==> src/rtl/seg7_mux_counter.sv <==
// rtl/seg7_mux_counter.sv - multi-digit up/down counter with time-multiplexed 7-segment drive
module seg7_mux_counter #(
    parameter int NUM_DIGITS  = 4,
    parameter int BASE        = 10,
    parameter int TICK_DIV    = 50000000,
    parameter int REFRESH_DIV = 100000
) (
    input  logic                    clk,
    input  logic                    rst,
    input  logic                    en,
    input  logic                    up,
    input  logic                    load,
    input  logic [4*NUM_DIGITS-1:0] load_val,
    output logic [4*NUM_DIGITS-1:0] digits,
    output logic [6:0]              cathodeOutput,
    output logic [NUM_DIGITS-1:0]   anodeOutput,
    output logic                    tick,
    output logic                    carry_out
);
    localparam int TW = $clog2(TICK_DIV);
    localparam int RW = $clog2(REFRESH_DIV);
    localparam int SW = (NUM_DIGITS > 1) ? $clog2(NUM_DIGITS) : 1;
    localparam logic [3:0]    MAX_DIGIT = 4'(BASE - 1);
    localparam logic [TW-1:0] TICK_LAST = TW'(TICK_DIV - 1);
    localparam logic [RW-1:0] SCAN_LAST = RW'(REFRESH_DIV - 1);
    localparam logic [SW-1:0] SEL_LAST  = SW'(NUM_DIGITS - 1);

    logic [TW-1:0]           tickCnt;
    logic [RW-1:0]           scanCnt;
    logic [SW-1:0]           scanSel;
    logic                    step;
    logic                    wrapAll;
    logic                    chain;
    logic [3:0]              curNibble;
    logic [3:0]              selDigit;
    logic [4*NUM_DIGITS-1:0] nextDigits;
    logic [4*NUM_DIGITS-1:0] loadDigits;

    function automatic logic [6:0] decodeSeg(input logic [3:0] d);
        logic [6:0] s;
        case (d)
            4'h0: s = 7'b0000001;
            4'h1: s = 7'b1001111;
            4'h2: s = 7'b0010010;
            4'h3: s = 7'b0000110;
            4'h4: s = 7'b1001100;
            4'h5: s = 7'b0100100;
            4'h6: s = 7'b0100000;
            4'h7: s = 7'b0001111;
            4'h8: s = 7'b0000000;
            4'h9: s = 7'b0000100;
            4'hA: s = 7'b0001000;
            4'hB: s = 7'b1100000;
            4'hC: s = 7'b0110001;
            4'hD: s = 7'b1000010;
            4'hE: s = 7'b0110000;
            default: s = 7'b0111000;
        endcase
        if (BASE == 10 && d > 4'd9) s = 7'b1111111;
        return s;
    endfunction

    assign step = en && !load && (tickCnt == TICK_LAST);

    // Ripple the +/-1 through the digits; chain still set at the end means every digit wrapped.
    always_comb begin
        nextDigits = digits;
        chain      = 1'b1;
        curNibble  = 4'd0;
        for (int i = 0; i < NUM_DIGITS; i++) begin
            curNibble = digits[4*i +: 4];
            if (chain) begin
                if (up) begin
                    if (curNibble == MAX_DIGIT) begin
                        nextDigits[4*i +: 4] = 4'd0;
                    end else begin
                        nextDigits[4*i +: 4] = curNibble + 4'd1;
                        chain = 1'b0;
                    end
                end else begin
                    if (curNibble == 4'd0) begin
                        nextDigits[4*i +: 4] = MAX_DIGIT;
                    end else begin
                        nextDigits[4*i +: 4] = curNibble - 4'd1;
                        chain = 1'b0;
                    end
                end
            end
        end
        wrapAll = chain;
    end

    always_comb begin
        loadDigits = load_val;
        for (int i = 0; i < NUM_DIGITS; i++) begin
            if (load_val[4*i +: 4] > MAX_DIGIT) loadDigits[4*i +: 4] = MAX_DIGIT;
        end
    end

    assign selDigit = digits[{scanSel, 2'b00} +: 4];

    always_ff @(posedge clk) begin
        if (rst) begin
            tickCnt       <= '0;
            digits        <= '0;
            tick          <= 1'b0;
            carry_out     <= 1'b0;
            scanCnt       <= '0;
            scanSel       <= '0;
            anodeOutput   <= '1;
            cathodeOutput <= 7'b1111111;
        end else begin
            if (load) begin
                tickCnt   <= '0;
                digits    <= loadDigits;
                tick      <= 1'b0;
                carry_out <= 1'b0;
            end else begin
                tick      <= step;
                carry_out <= step && wrapAll;
                if (en) tickCnt <= (tickCnt == TICK_LAST) ? '0 : tickCnt + TW'(1);
                if (step) digits <= nextDigits;
            end

            if (scanCnt == SCAN_LAST) begin
                scanCnt <= '0;
                scanSel <= (scanSel == SEL_LAST) ? '0 : scanSel + SW'(1);
            end else begin
                scanCnt <= scanCnt + RW'(1);
            end

            // Anode and cathode come from the same pre-edge select so they never disagree.
            anodeOutput   <= ~(NUM_DIGITS'(1) << scanSel);
            cathodeOutput <= decodeSeg(selDigit);
        end
    end
endmodule

==> config.mk <==
export PLATFORM = ihp-sg13g2
export DESIGN_NAME = seg7_mux_counter
export DESIGN_NICKNAME = d
export VERILOG_FILES = /design/src/rtl/seg7_mux_counter.sv
export SDC_FILE = /design/constraint.sdc
export NUM_CORES = 1
export LEC_CHECK = 0
export BUFFER_PORTS_ARGS = -buffer_cell sg13g2_buf_2
export CAP_MARGIN = 15
export CORE_ASPECT_RATIO = 0.8
export CORE_UTILIZATION = 50
export DETAILED_ROUTE_END_ITERATION = 7
export HOLD_SLACK_MARGIN = 0.05
export MAX_ROUTING_LAYER = Metal4
export PLACE_DENSITY = 0.8
export SYNTH_ARGS = -nofsm -noshare
export SYNTH_HDL_FRONTEND = slang
export SYNTH_SLANG_ARGS = --single-unit
export TNS_END_PERCENT = 50
==> constraint.sdc <==
create_clock -name clk -period 1.4 [get_ports clk]
set_input_delay 0.14 -clock clk [delete_from_list [all_inputs] [get_ports clk]]
set_output_delay 0.14 -clock clk [all_outputs]
set_load 0.01 [all_outputs]
==> ihp-sg13g2_excerpts/config.mk <==
# From ihp-sg13g2/config.mk (excerpt)
# The design's config.mk overrides what is set with ?=.
export DONT_USE_CELLS += \
sg13g2_lgcp_1 \
sg13g2_sighold \
sg13g2_slgcp_1 \
sg13g2_dfrbp_2
export IO_PLACER_V ?= Metal2
export IO_PLACER_H ?= Metal3
export MIN_ROUTING_LAYER    ?= Metal2
export MAX_ROUTING_LAYER    ?= Metal5
==> ihp-sg13g2_excerpts/tech.lef <==
# From ihp-sg13g2/lef/sg13g2_tech.lef (excerpt)
LAYER Metal2
  TYPE ROUTING ;
  DIRECTION VERTICAL ;
  PITCH 0.48 ;
  WIDTH 0.20 ;
END Metal2
LAYER Metal3
  TYPE ROUTING ;
  DIRECTION HORIZONTAL ;
  PITCH 0.42 ;
  WIDTH 0.20 ;
END Metal3
LAYER Metal4
  TYPE ROUTING ;
  DIRECTION VERTICAL ;
  PITCH 0.48 ;
  WIDTH 0.20 ;
END Metal4
LAYER Metal5
  TYPE ROUTING ;
  DIRECTION HORIZONTAL ;
  PITCH 0.42 ;
  WIDTH 0.20 ;
END Metal5
# From ihp-sg13g2/lef/sg13g2_stdcell.lef (excerpt)
SITE CoreSite
  CLASS CORE ;
  SIZE 0.48 BY 3.78 ;
END CoreSite
==> ihp-sg13g2_excerpts/setRC.tcl <==
# From ihp-sg13g2/setRC.tcl (excerpt)
# kohm/um and pF/um, for estimates until the routed wires are extracted.
set_layer_rc -layer Metal2 -resistance 2.53519E-03 -capacitance 1.69121E-04
set_layer_rc -layer Metal3 -resistance 1.54329E-03 -capacitance 1.82832E-04
set_layer_rc -layer Metal4 -resistance 6.31424E-04 -capacitance 1.66454E-04
set_layer_rc -layer Metal5 -resistance 6.84051E-04 -capacitance 8.57431E-05
set_wire_rc -signal -resistance 2.07259E-03 -capacitance 1.73072E-04
set_wire_rc -clock -resistance 2.48603E-03 -capacitance 1.44812E-04
==> ihp-sg13g2_excerpts/cells.lib <==
/* Parts of the Liberty data used for synthesis and timing (excerpt, values as in the source).
   Cells: for some kinds of gate, the type with the most total area after synthesis of the first
   run. It also covers part of the worst setup path after layout of the first run. Some of that
   path's arcs have their delay table, with only the index points near the path's slews and loads.
   Everything else is left out. */
/* ihp-sg13g2/lib/sg13g2_stdcell_typ_1p20V_25C.lib */
library (sg13g2_stdcell_typ_1p20V_25C) {
  delay_model : table_lookup;
  capacitive_load_unit (1,pf);
  leakage_power_unit : "1pW";
  time_unit : "1ns";
  voltage_unit : "1V";
  input_threshold_pct_fall : 50;
  input_threshold_pct_rise : 50;
  nom_temperature : 25;
  nom_voltage : 1.2;
  output_threshold_pct_fall : 50;
  output_threshold_pct_rise : 50;
  slew_lower_threshold_pct_fall : 20;
  slew_lower_threshold_pct_rise : 20;
  slew_upper_threshold_pct_fall : 80;
  slew_upper_threshold_pct_rise : 80;
  operating_conditions (sg13g2_stdcell_typ_1p20V_25C) {
    process : 1;
    temperature : 25;
    voltage : 1.2;
  }
  lu_table_template (TIMING_DELAY_7x7ds1) {
    variable_1 : input_net_transition;
    variable_2 : total_output_net_capacitance;
  }
  cell (sg13g2_and2_2) {
    area : 10.8864;
    pin (X) {
      direction : "output";
      function : "(A*B)";
      max_capacitance : 0.6;
      timing () {
        related_pin : "A";
        timing_sense : positive_unate;
        timing_type : combinational;
        cell_rise (TIMING_DELAY_7x7ds1) {
          index_1 ("0.0966, 0.174, 0.3294");
          index_2 ("0.001, 0.0468, 0.078");
          values ( \
            "0.118442, 0.19711, 0.241118", \
            "0.144467, 0.225039, 0.269157", \
            "0.182449, 0.26686, 0.310517" \
          );
        }
      }
    }
    pin (A) {
      direction : "input";
      capacitance : 0.00253864;
    }
    pin (B) {
      direction : "input";
      capacitance : 0.00255322;
    }
  }
  cell (sg13g2_buf_8) {
    area : 23.5872;
    pin (X) {
      direction : "output";
      function : "A";
      max_capacitance : 2.4;
      timing () {
        related_pin : "A";
        timing_sense : positive_unate;
        timing_type : combinational;
        cell_rise (TIMING_DELAY_7x7ds1) {
          index_1 ("0.0186, 0.0966");
          index_2 ("0.001, 0.1872");
          values ( \
            "0.0558704, 0.128711", \
            "0.0936785, 0.167695" \
          );
        }
      }
    }
    pin (A) {
      direction : "input";
      capacitance : 0.00856578;
    }
  }
  cell (sg13g2_dfrbpq_1) {
    area : 48.9888;
    cell_leakage_power : 510.516;
    pin (Q) {
      direction : "output";
      function : "IQ";
      max_capacitance : 0.3;
    }
    pin (CLK) {
      direction : "input";
      capacitance : 0.00276968;
    }
    pin (D) {
      direction : "input";
      capacitance : 0.00141962;
    }
    pin (RESET_B) {
      direction : "input";
      capacitance : 0.00508666;
    }
    ff (IQ,IQN) {
      clear : "RESET_B'";
      clocked_on : "CLK";
      next_state : "D";
    }
  }
  cell (sg13g2_nand2_2) {
    area : 10.8864;
    pin (Y) {
      direction : "output";
      function : "!(A*B)";
      max_capacitance : 0.6;
      timing () {
        related_pin : "A";
        timing_sense : negative_unate;
        timing_type : combinational;
        cell_fall (TIMING_DELAY_7x7ds1) {
          index_1 ("0.0186, 0.0966");
          index_2 ("0.001, 0.0468");
          values ( \
            "0.027759, 0.128487", \
            "0.0486642, 0.169885" \
          );
        }
      }
    }
    pin (A) {
      direction : "input";
      capacitance : 0.00559162;
    }
    pin (B) {
      direction : "input";
      capacitance : 0.00571313;
    }
  }
  cell (sg13g2_nand3_1) {
    area : 9.072;
    cell_leakage_power : 87.1848;
    pin (Y) {
      direction : "output";
      function : "!(A*B*C)";
      max_capacitance : 0.3;
    }
    pin (A) {
      direction : "input";
      capacitance : 0.00287977;
    }
    pin (B) {
      direction : "input";
      capacitance : 0.00300949;
    }
    pin (C) {
      direction : "input";
      capacitance : 0.00297917;
    }
  }
  cell (sg13g2_nor2_1) {
    area : 7.2576;
    cell_leakage_power : 82.9235;
    pin (Y) {
      direction : "output";
      function : "!(A+B)";
      max_capacitance : 0.3;
    }
    pin (A) {
      direction : "input";
      capacitance : 0.00304068;
    }
    pin (B) {
      direction : "input";
      capacitance : 0.00291906;
    }
  }
  cell (sg13g2_o21ai_1) {
    area : 9.072;
    cell_leakage_power : 126.64;
    pin (Y) {
      direction : "output";
      function : "!((A1+A2)*B1)";
      max_capacitance : 0.3;
    }
    pin (A1) {
      direction : "input";
      capacitance : 0.00337155;
    }
    pin (A2) {
      direction : "input";
      capacitance : 0.0033406;
    }
    pin (B1) {
      direction : "input";
      capacitance : 0.00320963;
    }
  }
  cell (sg13g2_xnor2_1) {
    area : 14.5152;
    cell_leakage_power : 194.767;
    pin (Y) {
      direction : "output";
      function : "!(A^B)";
      max_capacitance : 0.3;
      timing () {
        related_pin : "B";
        timing_sense : non_unate;
        timing_type : combinational;
        cell_fall (TIMING_DELAY_7x7ds1) {
          index_1 ("0.0186, 0.0966, 0.174, 0.3294");
          index_2 ("0.001, 0.0234, 0.039");
          values ( \
            "0.0417193, 0.137047, 0.201079", \
            "0.0675306, 0.173567, 0.238452", \
            "0.0833229, 0.204682, 0.272579", \
            "0.103702, 0.256029, 0.332223" \
          );
        }
      }
    }
    pin (A) {
      direction : "input";
      capacitance : 0.00562179;
    }
    pin (B) {
      direction : "input";
      capacitance : 0.00508831;
    }
  }
}
# --- Use of the excerpt's cells after synthesis of the first run ---
synth_cells_by_type:
  columns: ["lib_cell", "count", "total_area_um2"]
  rows:
  - ["dfrbpq_1", 74, 3625.2]
  - ["nor2_1", 68, 493.5]
  - ["xnor2_1", 28, 406.4]
  - ["o21ai_1", 38, 344.7]
  - ["nand3_1", 29, 263.1]
  - ["buf_8", 6, 141.5]
  - ["nand2_2", 1, 10.9]
  - ["types not in the excerpt (28)", 273, 2906.5]
  - ["all cells", 517, 8191.9]

# --- Slew, load and delay along the final worst setup path of the first run ---
# Loads are pin plus wire capacitance. Wire resistance can move a delay away from a plain table lookup.
layout_launch:
  path_kind: "input-to-reg"
  port_arrival_ns: 0.1400
layout_path_arcs:
  columns: ["lib_cell", "pins", "edge_in_out", "input_wire_delay_ns", "input_slew_ns", "fanout", "load_cap_pF", "arc_delay_ns"]
  rows:
  - ["dlygate4sd3_1", "A to X", "rise to rise", 0.0000, 0.0000, 1, 0.0097, 0.3655]
  - ["buf_8", "A to X", "rise to rise", 0.0001, 0.0584, 4, 0.0188, 0.0822]
  - ["and4_2", "A to X", "rise to rise", 0.0002, 0.0244, 4, 0.0262, 0.1989]
  - ["nand2_2", "A to Y", "rise to fall", 0.0009, 0.0864, 3, 0.0168, 0.0866]
  - ["nor3_2", "C to Y", "fall to rise", 0.0002, 0.0696, 6, 0.0216, 0.1562]
  - ["and2_2", "A to X", "rise to rise", 0.0002, 0.1678, 6, 0.0396, 0.2098]
  - ["xnor2_1", "B to Y", "rise to fall", 0.0006, 0.0980, 1, 0.0105, 0.1127]
  - ["a221oi_1", "A1 to Y", "fall to rise", 0.0002, 0.0925, 1, 0.0044, 0.1641]
layout_path_end:
  t_arrival_ns: 1.5186
  t_required_ns: 1.5451
  setup_slack_ns: 0.0265

==> flow_metrics.tcl, run 1 <==
set metrics [dict create \
    cp_cell_sequence "dlygate4sd3_1, buf_8, and4_2, nand2_2, nor3_2, and2_2, xnor2_1, a221oi_1" \
    power.total_mw 5.738 \
    gr-total-overflow 0 \
    clockPowerShare_pct 42.3 \
    crit_family "simple AND/OR/NAND/NOR gates" \
    slowest_delay_ns 0.37 \
    synth.avg_cell_area_um2 15.85 \
    critPathSlowestCell "dlygate4sd3_1" \
    vias 3973 \
    min_to "digits[11]" \
    p_comb_share_pct 6.6 \
    drcViolationCount 0 \
    area_growth_pct 23.37 \
    rsz0062_at_grt "yes" \
    drive_gt1_share_pct 14.22 \
    cts_num_sinks 74 \
    h-tree-depth 4 \
    setup_viol 0 \
    reg2regPathDepth 6 \
    cp_num_buf_inv 2 \
    worstSkewPairLatency_ns 0.29 \
    path_clk_slew_ns 0.03 \
    fmax_ghz 0.7281 \
    fin_cells 682 \
    hold_path_class "input pin to flip-flop" \
    netlist_instances 517 \
    clk_path_buf_depth 2 \
    n_tap_cell 0 \
    antenna-diode-count 0 \
    antenna_found_initial 0 \
    viasPerCell 5.826 \
    dpl.hpwl_mm 11.95 \
    worst_slew_pin_slew_ns 0.2778 \
    synth_largest_area_cell "dfrbpq_1" \
    status "finished, violations left" \
    p_per_area_mw_per_mm2 567.7 \
    start_kind "input pin" \
    maxCapViolCount 0 \
    grt_max_degree 17 \
    seqPwrFrac_pct 51.1 \
    min-delay-start "load_val[11]" \
    use_metal2_pct 21.24 \
    grt_pass1_vias 4067 \
    fin_skew_ns 0.003660 \
    yosysUniqueCellTypes 35 \
    metal4_length_um 681 \
    internal_power_mw 4.778 \
    core-area_mm2 0.01563 \
    root_buffer "buf_8" \
    ant_nets 0 \
    cp_max_fo 6 \
    fill_cells 745 \
    cts_tree "built" \
    wl_metal3_mm 6.925 \
    ys_warn_count 1 \
    final_nets 699 \
    arrival_ns 1.52 \
    critical_path_class "input pin to flip-flop" \
    drt_iter0_drc 223 \
    grt_pass1_wl_mm 25.74 \
    hold_depth 3 \
    grt-busiest-layer "Metal2" \
    grt_usage_pct 11.67 \
    leakagePower_nw 413.8 \
    violations "max-fanout violations" \
    power_switching_mw 0.9594 \
    drt-wirelength-per-cell_um 23.32 \
    die_w_um 178.1 \
    initial_core_util_pct 52.42 \
    place.gp.congestion 0.6363 \
    crit-reg2reg-launch "digits[6]" \
    synth_common_cells "74 x dfrbpq_1, 68 x nor2_1, 38 x o21ai_1" \
    die_height_um 149.5 \
    r2r_slack_ns 0.03 \
    hold_viol_final 0 \
    rows 29 \
    finalWirelength_mm 15.90 \
    irDropWorstVdd_uv 8519 \
    drt-pass1-iter-count 4 \
    ios 50 \
    ys_top_cells_by_area "dfrbpq_1 44%, nor2_1 6.0%, xnor2_1 5.0%" \
    end_kind "flip-flop" \
    grt.metal4_usage_pct 0.4467 \
    dieArea_mm2 0.02662 \
    cts_made_buffers 17 \
    required_ns 1.55 \
    slew_headroom_pct 88.92 \
    reg2reg_to "digits[8]" \
    synth_ff_type "dfrbpq_1" \
    timing.final.crit_period_ns 1.373 \
    grt_use_metal3_pct 12.93 \
    netlist_area_mm2 0.008192 \
    synth_top_cell_area_share_pct 44.25 \
    slew_viol_final 0 \
    fin_crit_sh_pct 98.11 \
    ys_seq_elements 74 \
    io_buffers 49 \
    switching_share_pct 16.72 \
    ys_seq_area_share_pct 44.25 \
    drt-metal2-wl_mm 8.294 \
    dp.cells 636 \
    post-synth-top-count-cell "dfrbpq_1" \
    drv_fanout 1 \
]
## cell type report
class | count | area (um^2) | share of cell area, %
clock buffers | 17 | 749.3 | 7.415
tie cells | 74 | 537.1 | 5.314
repair buffers | 117 | 1065 | 10.54
multi-input cells | 378 | 4004 | 39.62
clock inverters | 6 | 32.66 | 0.3232
inverters | 16 | 87.09 | 0.8618
flip-flops and latches | 74 | 3631 | 35.92
## stage by stage
stage | TNS (ns) | hold WS [ns] | util (%) | worst slack [ns] | cell area, um^2
final | 0 | 0.06058 | 64.67 | 0.02650 | 10110
after global routing | -0.2663 | 0.05664 | 64.67 | -0.05334 | 10110
after global placement | 0 | 0.2880 | 57.54 | 0.06095 | 8992
after floorplan | 0 | 0.2429 | - | 0.1228 | 8722
after CTS | -0.0006183 | 0.05136 | 63.82 | -0.0006183 | 9974
after detailed placement | -0.01295 | 0.3070 | 57.54 | -0.01295 | 8992
## how the worst max path moves through the flow
stage                           start    endpoint  slack [ns]  cells after the start
after floorplan           tickCnt[13]   digits[7]        0.12                      8
after global placement    tickCnt[13]  digits[11]        0.06                      6
after detailed placement  tickCnt[13]   digits[8]       -0.01                      6
after CTS                 tickCnt[13]   digits[8]     -0.0006                      6
after global routing        digits[6]   digits[8]       -0.05                      6
final                              en   digits[8]        0.03                      8
## routing by layer
metal	part of all wire, %	vias to the layer above
Metal1	-	2066
Metal2	52	1773
Metal3	44	134
Metal4	4.3	0
Metal5	0	-
## cell families after synthesis
kind of cell / after synthesis / synth area share, %
buf+inv: 64 / 7.287
xor+xnor: 52 / 9.214
mux: 12 / 3.632
other cells: 1 / 0.08860
flops: 74 / 44.25
compound gates: 81 / 10.05
simple gates: 233 / 25.47
## state kept, by name, indices dropped and copies added, names as in the netlist
signal / flops
scanSel: 2
anodeOutput: 4
scanCnt: 17
tick: 1
carry_out: 1
digits: 16
cathodeOutput: 7
tickCnt: 26
## cell usage in the layout, fill, tap and decap left out, types with 3 or more instances in the layout
cell | netlist | final
mux4_1 | 4 | 4
nor2_1 | 68 | 67
dfrbpq_2 | 0 | 3
xnor2_1 | 28 | 28
buf_16 | 0 | 16
buf_2 | 15 | 55
nand2b_1 | 13 | 13
and2_1 | 19 | 14
nand4_1 | 13 | 13
o21ai_1 | 38 | 38
buf_1 | 22 | 50
nor4_1 | 6 | 5
and4_1 | 10 | 7
nor2b_1 | 11 | 10
a22oi_1 | 4 | 4
a21o_1 | 3 | 3
or2_1 | 10 | 10
dfrbpq_1 | 74 | 71
and2_2 | 0 | 5
mux2_1 | 8 | 8
nor2_2 | 2 | 3
nor4_2 | 2 | 3
nand3_1 | 29 | 29
nor3_1 | 8 | 8
a21oi_1 | 23 | 22
dlygate4sd3_1 | 0 | 11
xor2_1 | 24 | 24
and4_2 | 0 | 3
tiehi | 1 | 74
a221oi_1 | 12 | 12
inv_1 | 16 | 22
nand2_1 | 33 | 32
## power by group through the flow
stage	Combinational [mW]	Clock [mW]	Sequential, mW
after global placement	0.328	0	2.95
after CTS	0.366	2.46	2.93
final	0.379	2.42	2.93
after detailed placement	0.344	0	2.96
after global routing	0.421	2.55	2.94
after floorplan	0.238	0	2.95
## tightest hold or removal path: stages
cell and delay [ns]:
buf_2 0.07, nand3_1 0.06, o21ai_1 0.04
## timing repair
| action | in CTS | in global routing |
|---|---|---|
| hold buffers | 11 | 0 |
| setup endpoints to repair | 7 | 24 |
| setup buffers | 2 | 10 |
| pin swaps | 2 | 13 |
| resized for setup | 3 | 16 |
| endpoints found under the hold margin | 11 | 0 |
Note: power is estimated with default switching activity, not from simulation.
==> run 2: changes to the inputs <==
--- a/config.mk
+++ b/config.mk
@@ -7,12 +7,14 @@
 export LEC_CHECK = 0
 export BUFFER_PORTS_ARGS = -buffer_cell sg13g2_buf_2
 export CAP_MARGIN = 15
+export CELL_PAD_IN_SITES_DETAIL_PLACEMENT = 1
+export CELL_PAD_IN_SITES_GLOBAL_PLACEMENT = 2
 export CORE_ASPECT_RATIO = 0.8
-export CORE_UTILIZATION = 50
+export CORE_UTILIZATION = 40
 export DETAILED_ROUTE_END_ITERATION = 7
 export HOLD_SLACK_MARGIN = 0.05
 export MAX_ROUTING_LAYER = Metal4
-export PLACE_DENSITY = 0.8
+export PLACE_DENSITY = 0.92
 export SYNTH_ARGS = -nofsm -noshare
 export SYNTH_HDL_FRONTEND = slang
 export SYNTH_SLANG_ARGS = --single-unit
==> run 2 against run 1 <==
Compared with the run above:
- the flow still finishes with violations (max-fanout violations)
- clock-buffer cell count unchanged
- final cell count up 1.3%
- first-iteration DRC count down 11%
- clock power up 2%
- total power up 0.89%
- wire length up 6.0%
- non-clock buffer count up 9
- flip-flop and latch count unchanged
- maximum frequency up 1.5%
- design area up 0.34%
- combinational power about the same
- sequential share of layout area down 0.086 points
==> flow_metrics.tcl, run 2 (same netlist as run 1, synthesis figures left out) <==
set metrics [dict create \
    switching_share_pct 17.43 \
    drt_iter0_drc 198 \
    slew_viol_final 0 \
    cts_tree "built" \
    finalWorstSetupSlack_ns 0.04646 \
    dp.cells 651 \
    root_buffer "buf_8" \
    drive_gt1_share_pct 12.74 \
    finalWirelength_mm 16.85 \
    dieArea_mm2 0.03179 \
    worst_slew_pin_slew_ns 0.2454 \
    timing.final.crit_period_ns 1.354 \
    p_per_area_mw_per_mm2 570.8 \
    place.gp.congestion 0.6265 \
    clockPowerShare_pct 42.8 \
    grt-busiest-layer "Metal2" \
    ios 50 \
    clk_path_buf_depth 2 \
    final_common_cell "tiehi" \
    drt-pass1-iter-count 4 \
    arrival_ns 1.51 \
    ant_nets 0 \
    vias 3833 \
    fmax_ghz 0.7388 \
    dpl.hpwl_mm 13.04 \
    h-tree-depth 4 \
    drt-wirelength-per-cell_um 24.38 \
    fin_skew_ns 0.002784 \
    drv_fanout 1 \
    grt_pass1_wl_mm 27.28 \
    cts_num_sinks 74 \
    grt_usage_pct 10.33 \
    die_height_um 163 \
    io_buffers 49 \
    seqPwrFrac_pct 50.6 \
    reg2regPathDepth 7 \
    grt_pass1_vias 4214 \
    violations "max-fanout violations" \
    setup_viol 0 \
    cp-endpoint "digits[10]" \
    internal_power_mw 4.779 \
    regMostFlops "tickCnt" \
    area_growth_pct 23.79 \
    rsz0062_at_grt "yes" \
    leakagePower_nw 591.6 \
    path_clk_slew_ns 0.03 \
    largest_reg_flops 26 \
    power_switching_mw 1.009 \
    fin_util_pct 51.01 \
    p_comb_share_pct 6.6 \
    viasPerCell 5.547 \
    hold_path_class "input pin to flip-flop" \
    grt.metal4_usage_pct 0 \
    gr-total-overflow 0 \
    n_tap_cell 0 \
    grt_use_metal3_pct 11.40 \
    fin_crit_sh_pct 96.68 \
    use_metal2_pct 19.24 \
    crit-reg2reg-launch "tickCnt[19]" \
    cp_max_fo 6 \
    reg2reg_to "digits[10]" \
    cts_made_buffers 17 \
    dpl_worst_slack_ns 0.04180 \
    antenna_found_initial 0 \
    end_kind "flip-flop" \
    largestRegisters "tickCnt (26), scanCnt (17), digits (16)" \
    fill_cells 1389 \
    hold_viol_final 0 \
    maxCapViolCount 0 \
    setup_tns_ns 0 \
    critical_path_class "flip-flop to flip-flop" \
    start_kind "flip-flop" \
    drcViolationCount 0 \
    r2r_slack_ns 0.05 \
    die_w_um 195 \
    fin_cells 691 \
    core-area_mm2 0.01988 \
    holdWs_ns 0.06948 \
    rows 33 \
    antenna-diode-count 0 \
    grt_max_degree 17 \
    final_nets 708 \
    required_ns 1.56 \
    layout_common_cells "74 x tiehi, 69 x dfrbpq_1, 68 x nor2_1, 62 x buf_1, 52 x buf_2" \
    initial_core_util_pct 41.21 \
    irDropWorstVdd_uv 9496 \
    slew_headroom_pct 90.21 \
    worstSkewPairLatency_ns 0.30 \
    startpoint "tickCnt[19]" \
    status "finished, violations left" \
]
==> run 2: changes by cell type in the layout (fill, tap and decap cells not counted), moves of 2 or more <==
cell	previous run	this run
and2_1	14	18
buf_2	55	52
dfrbpq_2	3	5
buf_1	50	62
and2_2	5	1
dfrbpq_1	71	69
==> run 2: stage by stage <==
stage	power (mW)	cell area, um^2
floorplan	3.185	8722
global placement	3.298	9112
detailed placement	3.312	9112
CTS	5.825	10060
global route	5.978	10140
finish	5.789	10140
==> run 2: worst min-delay path by stage <==
stage / from / to / cells past startpoint
after floorplan: load_val[11] / digits[11] / 2
after global placement: scanCnt[16] / scanCnt[16] / 2
after detailed placement: scanCnt[16] / scanCnt[16] / 2
after CTS: load_val[7] / digits[4] / 3
after global routing: load_val[4] / digits[4] / 3
final: load_val[4] / digits[4] / 3
==> run 2: layout make-up <==
class                   instances  area [um^2]  share of cell area (%)
inverters                      16        87.09                  0.8588
repair buffers                126         1125                   11.09
clock inverters                 6        32.66                  0.3221
multi-input cells             378         3975                   39.20
clock buffers                  17        749.3                   7.389
flip-flops and latches         74         3634                   35.84
tie cells                      74        537.1                   5.296
==> run 2: power groups by stage <==
stage	Sequential [mW]	Clock [mW]	Combinational (mW)
2_1_floorplan	2.95	0	0.238
3_3_place_gp	2.95	0	0.345
3_5_place_dp	2.95	0	0.357
4_1_cts	2.93	2.52	0.376
5_1_grt	2.94	2.62	0.425
6_report	2.93	2.48	0.380
==> run 2: timing repair <==
action,CTS,global route
gates resized for setup,1,10
endpoints found under the hold margin,9,1
pin swaps,0,10
setup endpoints to repair,1,22
hold buffers,10,1
setup buffers,0,6
cloned,0,0
==> run 2: worst max-delay path, stage by stage, from the launching register on <==
cell and delay (ns):
dfrbpq_1 0.20, and2_1 0.13, nand4_1 0.21, nor4_2 0.17
and2_2 0.20, buf_1 0.09, a21o_1 0.11, a221oi_1 0.10
==> run 2: routing by layer <==
layer,vias to the layer above,routed length (um)
Metal1,2095,-
Metal2,1722,9452
Metal3,16,7343
Metal4,0,51
Metal5,-,0
